==> src/rtl/of_match_arbiter_pkg.sv <==
// Shared types for the match arbiter: FSM encodings, selection classes, ctrl bit positions.
// Latency: n/a (declarations only).
// Backpressure: n/a.
package of_arb_pkg;

    typedef enum logic {
        ST_WAIT = 1'b0,
        ST_EMIT = 1'b1
    } arb_state_e;

    typedef enum logic [1:0] {
        SEL_EXACT = 2'd0,
        SEL_WILD  = 2'd1,
        SEL_MISS  = 2'd2
    } sel_class_e;

    // Ctrl bit 0 flags that the action carries an output-port decision.
    localparam int CTRL_OUTPORT_BIT = 0;

    // Exact hit outranks wildcard hit; neither hitting is a miss.
    function automatic sel_class_e classify(input logic exact_hit, input logic wild_hit);
        sel_class_e cls;
        if (exact_hit) begin
            cls = SEL_EXACT;
        end else if (wild_hit) begin
            cls = SEL_WILD;
        end else begin
            cls = SEL_MISS;
        end
        return cls;
    endfunction

endpackage

==> src/rtl/of_match_arbiter_if.sv <==
// Bundle of the two lookup-result inputs and the merged action output.
// Latency: n/a (wires only).
// Backpressure: exact_rdy/wild_rdy towards the tables, out_rdy from the action processor.
interface of_match_arbiter_if #(
    parameter int ACTION_DATA_WIDTH = 256,
    parameter int ACTION_CTRL_WIDTH = 16
) ();
    logic                         exact_valid;
    logic                         exact_hit;
    logic [ACTION_DATA_WIDTH-1:0] exact_action_data;
    logic [ACTION_CTRL_WIDTH-1:0] exact_action_ctrl;
    logic                         exact_rdy;

    logic                         wild_valid;
    logic                         wild_hit;
    logic [ACTION_DATA_WIDTH-1:0] wild_action_data;
    logic [ACTION_CTRL_WIDTH-1:0] wild_action_ctrl;
    logic                         wild_rdy;

    logic                         out_rdy;
    logic [ACTION_DATA_WIDTH-1:0] action_data_bus;
    logic [ACTION_CTRL_WIDTH-1:0] action_ctrl_bus;
    logic                         action_valid;
    logic                         overflow_err;

    // Arbiter side.
    modport slave (
        input  exact_valid, exact_hit, exact_action_data, exact_action_ctrl,
        output exact_rdy,
        input  wild_valid, wild_hit, wild_action_data, wild_action_ctrl,
        output wild_rdy,
        input  out_rdy,
        output action_data_bus, action_ctrl_bus, action_valid, overflow_err
    );

    // Lookup tables plus action processor side.
    modport master (
        output exact_valid, exact_hit, exact_action_data, exact_action_ctrl,
        input  exact_rdy,
        output wild_valid, wild_hit, wild_action_data, wild_action_ctrl,
        input  wild_rdy,
        output out_rdy,
        input  action_data_bus, action_ctrl_bus, action_valid, overflow_err
    );
endinterface

==> src/rtl/of_match_arbiter_fifo.sv <==
// Small fallthrough FIFO: head word is readable combinationally whenever not empty.
// Latency: word written in cycle N is at the head in cycle N+1.
// Backpressure: nearly_full at DEPTH-1 entries; writes while full (without a pop) are dropped.
module fallthrough_small_fifo #(
    parameter int WIDTH          = 8,
    parameter int MAX_DEPTH_BITS = 2
) (
    input  logic             clk,
    input  logic             reset,
    input  logic [WIDTH-1:0] din,
    input  logic             wr_en,
    input  logic             rd_en,
    output logic [WIDTH-1:0] dout,
    output logic             full,
    output logic             nearly_full,
    output logic             empty
);
    localparam int DEPTH = 1 << MAX_DEPTH_BITS;
    localparam int CW    = MAX_DEPTH_BITS + 1;
    localparam logic [CW-1:0]             CNT_ONE  = CW'(1);
    localparam logic [CW-1:0]             CNT_FULL = CW'(DEPTH);
    localparam logic [CW-1:0]             CNT_NF   = CW'(DEPTH - 1);
    localparam logic [MAX_DEPTH_BITS-1:0] PTR_ONE  = MAX_DEPTH_BITS'(1);

    logic [WIDTH-1:0]          mem_q [DEPTH];
    logic [MAX_DEPTH_BITS-1:0] wr_ptr_q, wr_ptr_d;
    logic [MAX_DEPTH_BITS-1:0] rd_ptr_q, rd_ptr_d;
    logic [CW-1:0]             count_q, count_d;
    logic                      wr_fire;
    logic                      rd_fire;

    assign full        = (count_q == CNT_FULL);
    assign nearly_full = (count_q >= CNT_NF);
    assign empty       = (count_q == '0);
    assign dout        = mem_q[rd_ptr_q];

    // Pointer and occupancy update; a pop frees the slot a coincident write needs when full.
    always_comb begin
        wr_fire  = wr_en && (!full || rd_en);
        rd_fire  = rd_en && !empty;
        wr_ptr_d = wr_fire ? wr_ptr_q + PTR_ONE : wr_ptr_q;
        rd_ptr_d = rd_fire ? rd_ptr_q + PTR_ONE : rd_ptr_q;
        count_d  = count_q;
        if (wr_fire && !rd_fire) begin
            count_d = count_q + CNT_ONE;
        end else if (!wr_fire && rd_fire) begin
            count_d = count_q - CNT_ONE;
        end
    end

    // Control state register; reset empties the FIFO.
    always_ff @(posedge clk) begin
        if (reset) begin
            wr_ptr_q <= '0;
            rd_ptr_q <= '0;
            count_q  <= '0;
        end else begin
            wr_ptr_q <= wr_ptr_d;
            rd_ptr_q <= rd_ptr_d;
            count_q  <= count_d;
        end
    end

    // Storage write; contents need no reset since occupancy gates visibility.
    always_ff @(posedge clk) begin
        if (!reset && wr_fire) begin
            mem_q[wr_ptr_q] <= din;
        end
    end
endmodule

==> src/rtl/of_match_arbiter.sv <==
// Pairs exact/wildcard lookup results per packet and emits one action (exact > wild > miss).
// Latency: second result of a pair strobed in cycle N gives action_valid in cycle N+2; one action per 2 cycles.
// Backpressure: out_rdy sampled only before popping a pair; *_rdy drop when an input FIFO is nearly full.
// Optional statistics counters are built when OF_MATCH_ARB_STATS_EN is defined.
module of_match_arbiter
    import of_arb_pkg::*;
#(
    parameter int                           ACTION_DATA_WIDTH = 256,
    parameter int                           ACTION_CTRL_WIDTH = 16,
    parameter logic [ACTION_CTRL_WIDTH-1:0] MISS_ACTION_CTRL  = '0,
    parameter int                           FIFO_DEPTH_BITS   = 2
) (
    input  logic                  clk,
    input  logic                  reset,
    of_match_arbiter_if.slave     bus
`ifdef OF_MATCH_ARB_STATS_EN
    ,
    input  logic                  stats_clr,
    output logic [31:0]           exact_hit_cnt,
    output logic [31:0]           wild_hit_cnt,
    output logic [31:0]           miss_cnt
`endif
);
    localparam int D       = ACTION_DATA_WIDTH;
    localparam int C       = ACTION_CTRL_WIDTH;
    localparam int ENTRY_W = 1 + C + D;

    logic [ENTRY_W-1:0] ex_din, ex_head, wd_din, wd_head;
    logic               ex_empty, ex_full, ex_nfull;
    logic               wd_empty, wd_full, wd_nfull;
    logic               pair_ready;
    logic               pop;
    logic               action_valid;
    arb_state_e         state_q, state_d;
    sel_class_e         sel_class;
    logic [D-1:0]       sel_data;
    logic [C-1:0]       sel_ctrl;
    logic [D-1:0]       action_data_q, action_data_d;
    logic [C-1:0]       action_ctrl_q, action_ctrl_d;
    logic               overflow_err_q, overflow_err_d;

    assign ex_din = {bus.exact_hit, bus.exact_action_ctrl, bus.exact_action_data};
    assign wd_din = {bus.wild_hit, bus.wild_action_ctrl, bus.wild_action_data};

    fallthrough_small_fifo #(.WIDTH(ENTRY_W), .MAX_DEPTH_BITS(FIFO_DEPTH_BITS)) u_exact_fifo (
        .clk         (clk),
        .reset       (reset),
        .din         (ex_din),
        .wr_en       (bus.exact_valid),
        .rd_en       (pop),
        .dout        (ex_head),
        .full        (ex_full),
        .nearly_full (ex_nfull),
        .empty       (ex_empty)
    );

    fallthrough_small_fifo #(.WIDTH(ENTRY_W), .MAX_DEPTH_BITS(FIFO_DEPTH_BITS)) u_wild_fifo (
        .clk         (clk),
        .reset       (reset),
        .din         (wd_din),
        .wr_en       (bus.wild_valid),
        .rd_en       (pop),
        .dout        (wd_head),
        .full        (wd_full),
        .nearly_full (wd_nfull),
        .empty       (wd_empty)
    );

    assign pair_ready = !ex_empty && !wd_empty && bus.out_rdy;

    // FSM state register.
    always_ff @(posedge clk) begin
        if (reset) begin
            state_q <= ST_WAIT;
        end else begin
            state_q <= state_d;
        end
    end

    // FSM next state: a complete pair plus downstream room starts a one-cycle emit.
    always_comb begin
        state_d = state_q;
        case (state_q)
            ST_WAIT: if (pair_ready) state_d = ST_EMIT;
            ST_EMIT: state_d = ST_WAIT;
            default: state_d = ST_WAIT;
        endcase
    end

    // FSM outputs; gated by reset so a pending emit never leaks a strobe.
    always_comb begin
        pop          = 1'b0;
        action_valid = 1'b0;
        if (!reset) begin
            case (state_q)
                ST_WAIT: pop = pair_ready;
                ST_EMIT: action_valid = 1'b1;
                default: ;
            endcase
        end
    end

    // Winner selection from the two FIFO heads.
    always_comb begin
        sel_class = classify(ex_head[ENTRY_W-1], wd_head[ENTRY_W-1]);
        sel_ctrl  = MISS_ACTION_CTRL;
        sel_data  = '0;
        case (sel_class)
            SEL_EXACT: begin
                sel_ctrl = ex_head[D +: C];
                sel_data = ex_head[D-1:0];
            end
            SEL_WILD: begin
                sel_ctrl = wd_head[D +: C];
                sel_data = wd_head[D-1:0];
            end
            default: ;
        endcase
    end

    // Output word capture on pop, and sticky overflow on a write into a full FIFO.
    always_comb begin
        action_data_d  = pop ? sel_data : action_data_q;
        action_ctrl_d  = pop ? sel_ctrl : action_ctrl_q;
        overflow_err_d = overflow_err_q
                       | (bus.exact_valid && ex_full && !pop)
                       | (bus.wild_valid && wd_full && !pop);
    end

    // Output and error registers.
    always_ff @(posedge clk) begin
        if (reset) begin
            action_data_q  <= '0;
            action_ctrl_q  <= '0;
            overflow_err_q <= 1'b0;
        end else begin
            action_data_q  <= action_data_d;
            action_ctrl_q  <= action_ctrl_d;
            overflow_err_q <= overflow_err_d;
        end
    end

    assign bus.exact_rdy       = !ex_nfull;
    assign bus.wild_rdy        = !wd_nfull;
    assign bus.action_valid    = action_valid;
    assign bus.action_data_bus = action_data_q;
    assign bus.action_ctrl_bus = action_ctrl_q;
    assign bus.overflow_err    = overflow_err_q;

`ifdef OF_MATCH_ARB_STATS_EN
    logic [31:0] exact_hit_cnt_q, exact_hit_cnt_d;
    logic [31:0] wild_hit_cnt_q,  wild_hit_cnt_d;
    logic [31:0] miss_cnt_q,      miss_cnt_d;

    // Saturating per-class counters bumped on pop; clear beats a coincident bump.
    always_comb begin
        exact_hit_cnt_d = exact_hit_cnt_q;
        wild_hit_cnt_d  = wild_hit_cnt_q;
        miss_cnt_d      = miss_cnt_q;
        if (stats_clr) begin
            exact_hit_cnt_d = '0;
            wild_hit_cnt_d  = '0;
            miss_cnt_d      = '0;
        end else if (pop) begin
            case (sel_class)
                SEL_EXACT: if (exact_hit_cnt_q != '1) exact_hit_cnt_d = exact_hit_cnt_q + 32'd1;
                SEL_WILD:  if (wild_hit_cnt_q != '1)  wild_hit_cnt_d  = wild_hit_cnt_q + 32'd1;
                default:   if (miss_cnt_q != '1)      miss_cnt_d      = miss_cnt_q + 32'd1;
            endcase
        end
    end

    // Statistics registers.
    always_ff @(posedge clk) begin
        if (reset) begin
            exact_hit_cnt_q <= '0;
            wild_hit_cnt_q  <= '0;
            miss_cnt_q      <= '0;
        end else begin
            exact_hit_cnt_q <= exact_hit_cnt_d;
            wild_hit_cnt_q  <= wild_hit_cnt_d;
            miss_cnt_q      <= miss_cnt_d;
        end
    end

    assign exact_hit_cnt = exact_hit_cnt_q;
    assign wild_hit_cnt  = wild_hit_cnt_q;
    assign miss_cnt      = miss_cnt_q;
`endif
endmodule

==> src/flat_wrapper.sv <==
// flat-port wrapper written by rule: the top's interface ports become plain ports
module of_match_arbiter_flat import of_arb_pkg::*;
#(
    parameter int                           ACTION_DATA_WIDTH = 256,
    parameter int                           ACTION_CTRL_WIDTH = 16,
    parameter logic [ACTION_CTRL_WIDTH-1:0] MISS_ACTION_CTRL  = '0,
    parameter int                           FIFO_DEPTH_BITS   = 2
)
  (clk, reset, bus_exact_valid, bus_exact_hit, bus_exact_action_data, bus_exact_action_ctrl, bus_exact_rdy, bus_wild_valid, bus_wild_hit, bus_wild_action_data, bus_wild_action_ctrl, bus_wild_rdy, bus_out_rdy, bus_action_data_bus, bus_action_ctrl_bus, bus_action_valid, bus_overflow_err);
  of_match_arbiter_if #(.ACTION_DATA_WIDTH(ACTION_DATA_WIDTH), .ACTION_CTRL_WIDTH(ACTION_CTRL_WIDTH)) bus_i ();
  input  logic clk;
  input  logic reset;
  input wire logic [$bits(bus_i.exact_valid)-1:0] bus_exact_valid;
  input wire logic [$bits(bus_i.exact_hit)-1:0] bus_exact_hit;
  input wire logic [$bits(bus_i.exact_action_data)-1:0] bus_exact_action_data;
  input wire logic [$bits(bus_i.exact_action_ctrl)-1:0] bus_exact_action_ctrl;
  output wire logic [$bits(bus_i.exact_rdy)-1:0] bus_exact_rdy;
  input wire logic [$bits(bus_i.wild_valid)-1:0] bus_wild_valid;
  input wire logic [$bits(bus_i.wild_hit)-1:0] bus_wild_hit;
  input wire logic [$bits(bus_i.wild_action_data)-1:0] bus_wild_action_data;
  input wire logic [$bits(bus_i.wild_action_ctrl)-1:0] bus_wild_action_ctrl;
  output wire logic [$bits(bus_i.wild_rdy)-1:0] bus_wild_rdy;
  input wire logic [$bits(bus_i.out_rdy)-1:0] bus_out_rdy;
  output wire logic [$bits(bus_i.action_data_bus)-1:0] bus_action_data_bus;
  output wire logic [$bits(bus_i.action_ctrl_bus)-1:0] bus_action_ctrl_bus;
  output wire logic [$bits(bus_i.action_valid)-1:0] bus_action_valid;
  output wire logic [$bits(bus_i.overflow_err)-1:0] bus_overflow_err;
  assign bus_i.exact_valid = bus_exact_valid;
  assign bus_i.exact_hit = bus_exact_hit;
  assign bus_i.exact_action_data = bus_exact_action_data;
  assign bus_i.exact_action_ctrl = bus_exact_action_ctrl;
  assign bus_exact_rdy = bus_i.exact_rdy;
  assign bus_i.wild_valid = bus_wild_valid;
  assign bus_i.wild_hit = bus_wild_hit;
  assign bus_i.wild_action_data = bus_wild_action_data;
  assign bus_i.wild_action_ctrl = bus_wild_action_ctrl;
  assign bus_wild_rdy = bus_i.wild_rdy;
  assign bus_i.out_rdy = bus_out_rdy;
  assign bus_action_data_bus = bus_i.action_data_bus;
  assign bus_action_ctrl_bus = bus_i.action_ctrl_bus;
  assign bus_action_valid = bus_i.action_valid;
  assign bus_overflow_err = bus_i.overflow_err;
  of_match_arbiter #(.ACTION_DATA_WIDTH(ACTION_DATA_WIDTH), .ACTION_CTRL_WIDTH(ACTION_CTRL_WIDTH), .MISS_ACTION_CTRL(MISS_ACTION_CTRL), .FIFO_DEPTH_BITS(FIFO_DEPTH_BITS)) u_core (.clk(clk), .reset(reset), .bus(bus_i));
endmodule
==> config.mk <==
export PLATFORM = asap7
export DESIGN_NAME = of_match_arbiter_flat
export DESIGN_NICKNAME = d
export VERILOG_FILES = /design/src/rtl/of_match_arbiter_pkg.sv /design/src/rtl/of_match_arbiter_if.sv /design/src/rtl/of_match_arbiter_fifo.sv /design/src/rtl/of_match_arbiter.sv /design/src/flat_wrapper.sv
export SDC_FILE = /design/constraint.sdc
export NUM_CORES = 2
export LEC_CHECK = 0
export BUFFER_PORTS_ARGS = -buffer_cell BUFx2_ASAP7_75t_R
export CAP_MARGIN = 40
export CORE_ASPECT_RATIO = 2
export CORE_MARGIN = 1
export CORE_UTILIZATION = 55
export CORNER = BC
export CTS_CLUSTER_DIAMETER = 25
export CTS_CLUSTER_SIZE = 10
export DETAILED_ROUTE_END_ITERATION = 10
export PLACE_DENSITY = 0.73
export RECOVER_POWER = 50
export SYNTH_ARGS = -nofsm -noshare
export SYNTH_HDL_FRONTEND = slang
export SYNTH_SLANG_ARGS = --single-unit
export TNS_END_PERCENT = 1
==> constraint.sdc <==
# times in ps, capacitances in fF
create_clock -name clk -period 430 [get_ports clk]
set_clock_uncertainty 20 [all_clocks]
set_input_delay 64.5 -clock clk [delete_from_list [all_inputs] [get_ports clk]]
set_output_delay 64.5 -clock clk [all_outputs]
set_load 1 [all_outputs]
==> metrics.cfg <==
[global_route]
grt_max_degree = 121
globalRoute.totalOverflow = 0
global_route_usage_over_all_layers_pct = 14.7
via_count_of_the_first_global_routing_pass = 112000
grt_first_pass_wirelength_mm = 61.3

[clocking]
cts_root_buffer = BUFx16f
clkTransAtPathRegs_ps = 9
numClockSinks = 2476
cts_buffer_depth = 4
number_of_buffers_created_by_cts = 289
clock_latency_ps = 105
post_cts_resized = 0
cts-htree-levels = 5
cts_tree = built

[logic_synthesis]
synth_area_per_cell_sq_um = 0.129
synth_ff_type = DFFHQNx1
synthDominantCellAreaShare_pct = 44.5
synthDominantAreaCellType = DFFHQNx1
postSynthRegisterBits = 2476
synth_cell_type_count = 29
most_frequent_cell_after_synthesis = DFFHQNx1
sequential_share_of_the_synthesized_area_pct = 44.5
synthesis.area_sq_mm = 0.00162
yosysWarnings = 1
synth.net_count = 13200
netlist_top_cells_area = DFFHQNx1 (44%), NOR2x1 (10%), AO21x1 (10%), OA211x2 (7.8%), NAND2x1 (7.4%)
async_flop_share_pct = 0
synthesis.instances = 12600
synth_top_cells_by_count = DFFHQNx1 (2,476), NOR2x1 (1,914), AO21x1 (1,871)

[floorplanning]
fp-row-count = 284
fp.coreArea_sq_mm = 0.00294
start_util_pct = 55.2
io_pins = 827
die_y_um = 78.8
die_x_um = 40.4
floorplan.die_area_sq_mm = 0.00319

[worst_setup_path]
critical-path-max-stage-delay_ps = 66
path_max_fanout = 74
crit_path_cell_trace = AND3x1 -> OR4x1 -> INVx6 -> OA21x2 -> BUFx3 -> NOR2x1 -> AO21x2 -> BUFx2
largest_delay_contributor_family_on_the_critical_path = simple AND/OR/NAND/NOR gates
cp_num_buf_inv = 3
critPathArrivalTime_ps = 494
worst-endpoint-required_ps = 502
crit_slowest_cell = BUFx3
crit_path_cell_count = 8
setup.reg_to_reg.worst_slack_ps = 8
timing.critical_path.from_type = flip-flop
setup.worst_path.end_class = flip-flop
setup.worst_path.class = reg2reg
reg2regPathDepth = 8

[min_path]
worst_hold_path_type = in2reg
worstHoldPathCells = 6

[timing]
final.hold.worst_slack_ps = 8.23
layout_min_cycle_time_ps = 422
timing.final.ws_setup_ps = 7.75
rsz0062_at_grt = false
finalMaxSlewViolations = 67
setup-violations-final = 0
max_slew.worst_pin.slew_ps = 363
period_share_pct = 98.2
final.setup.tns_ps = 0
timing.slew.headroom_pct = -13.4
achievable-frequency_mhz = 2370
final_hold_viol_count = 0

[routing]
top_signal_layer_used = M7
route.m4.wl_mm = 6.02
m3WireLength_mm = 20.3
drt_iter0_markers = 2805
detail_route.vias_per_cell = 7.33
drt.antenna.violating_nets = 0
routedLengthm2_mm = 14.7
remaining_drc_errors = 0
drt_first_pass_iters = 6
wire_length_reported_by_the_detailed_router_mm = 42.0
routed_wire_length_per_instance_um = 2.38
num_vias = 129000

[outcome]
failed_checks = slew limit
run_status = complete, but fails checks

[placed_design]
post-place-ws_ps = 60.3
placement.io_buffers = 826
place.gp.congestion = 0.571
dpl.hpwl_mm = 24.0

[finish]
layout-drive-gt1-share_pct = 46.5
finish.net_count = 17400
area_delta_synth_final_pct = 26.5
antenna_cells = 0

[power]
leakage_uw = 1.32
power.ir.vdd_worst_v = 0.00691
power_density_over_cell_area_mw_per_mm2 = 18500

[flow_run]
cap_violations = 0

registers in the layout, indices dropped and copies added, names as in the netlist, named ones only:
register	cells
u_core.bus.action_data_bus	256
u_core.u_wild_fifo.wr_ptr_q	2
u_core.state_q	1
u_core.u_wild_fifo.count_q	3
u_core.u_exact_fifo.mem_q	1092
u_core.u_wild_fifo.rd_ptr_q	2
u_core.bus.action_ctrl_bus	16
u_core.u_exact_fifo.count_q	3
u_core.u_exact_fifo.rd_ptr_q	2
u_core.u_wild_fifo.mem_q	1092
u_core.bus.overflow_err	1
u_core.u_exact_fifo.wr_ptr_q	2
report_power, final:
group | leakage (uW) | total (uW) | internal, uW | switching [uW]
sequential | 0.375 | 15800 | 13600 | 2200
combinational | 0.807 | 9550 | 5990 | 3560
clock | 0.134 | 12700 | 8950 | 3760
total | 1.32 | 38100 | 28500 | 9530
placed cells by master (no fill, tap or decap), types with 148 or more instances in the layout:
cell type  netlist  layout
OR2x2          274     274
AO21x2         591     592
BUFx3          150     148
NAND2x1       1368    1367
OA211x2       1091    1091
NOR2x1        1914    1914
BUFx2          736    4780
INVx1         1107    1104
OA21x2         554     554
AO21x1        1871    1870
BUFx24           0     266
OAI21x1        274     274
DFFHQNx1      2476    2473
worst min-delay path: stages:
cell	delay, ps
BUFx2	11
BUFx2	12
BUFx2	12
BUFx2	12
BUFx2	15
AO21x1	16
path summary, 6_finish.rpt:
kind                                             to                           start
hold / removal    u_core.u_exact_fifo.mem_q[0][221]      bus_exact_action_data[221]
hold reg to reg                           flip-flop  u_core.u_wild_fifo.rd_ptr_q[1]
setup reg to reg   u_core.u_wild_fifo.mem_q[0][176]  u_core.u_exact_fifo.count_q[0]
setup / recovery   u_core.u_wild_fifo.mem_q[0][176]  u_core.u_exact_fifo.count_q[0]
kinds of logic (layout without fill, tap and decap cells):
| family | Yosys count | count (layout) | synth area share, % |
|---|---|---|---|
| xor gates and xnor gates | 6 | 6 | 0.0593 |
| buffers and inverters | 2122 | 6429 | 8.84 |
| and+or+nand+nor | 3606 | 3606 | 19.5 |
| DFF | 2476 | 2476 | 44.5 |
| AOI/OAI and AO/OA | 4392 | 4392 | 27.2 |
area by class of cell:
type | instances | area (sq um)
Inverter | 1108 | 48.6
Clock inverter | 11 | 2.99
Multi-Input combinational cell | 8004 | 758
Clock buffer | 312 | 128
Tap cell | 711 | 20.7
Sequential cell | 2476 | 722
Fill cell | 12900 | 886
Timing Repair Buffer | 4998 | 374
per-layer routing:
| metal | up-vias | GRT usage, % |
|---|---|---|
| M1 | 49800 | - |
| M2 | 68900 | 35.2 |
| M3 | 9418 | 29.6 |
| M4 | 896 | 4.80 |
| M5 | 6 | 2.48 |
| M6 | 2 | 0 |
| M7 | - | 0.00685 |
what timing repair did:
item                       CTS  global route
hold endpoints to repair  2205           889
setup buffers                0             0
hold buffers              2765          1039
stage by stage:
| stage | util, % | area (sq um) | power (uW) | std cells |
|---|---|---|---|---|
| after floorplan | - | 1620 | 22900 | 12600 |
| after global placement | 56.1 | 1650 | 23600 | 13500 |
| after detailed placement | 56.2 | 1650 | 23700 | 13500 |
| after CTS | 67.4 | 1980 | 37400 | 16600 |
| after global routing | 69.9 | 2050 | 38900 | 17600 |
| final | 69.9 | 2050 | 38100 | 17600 |
(Power assumes the default switching activity.)
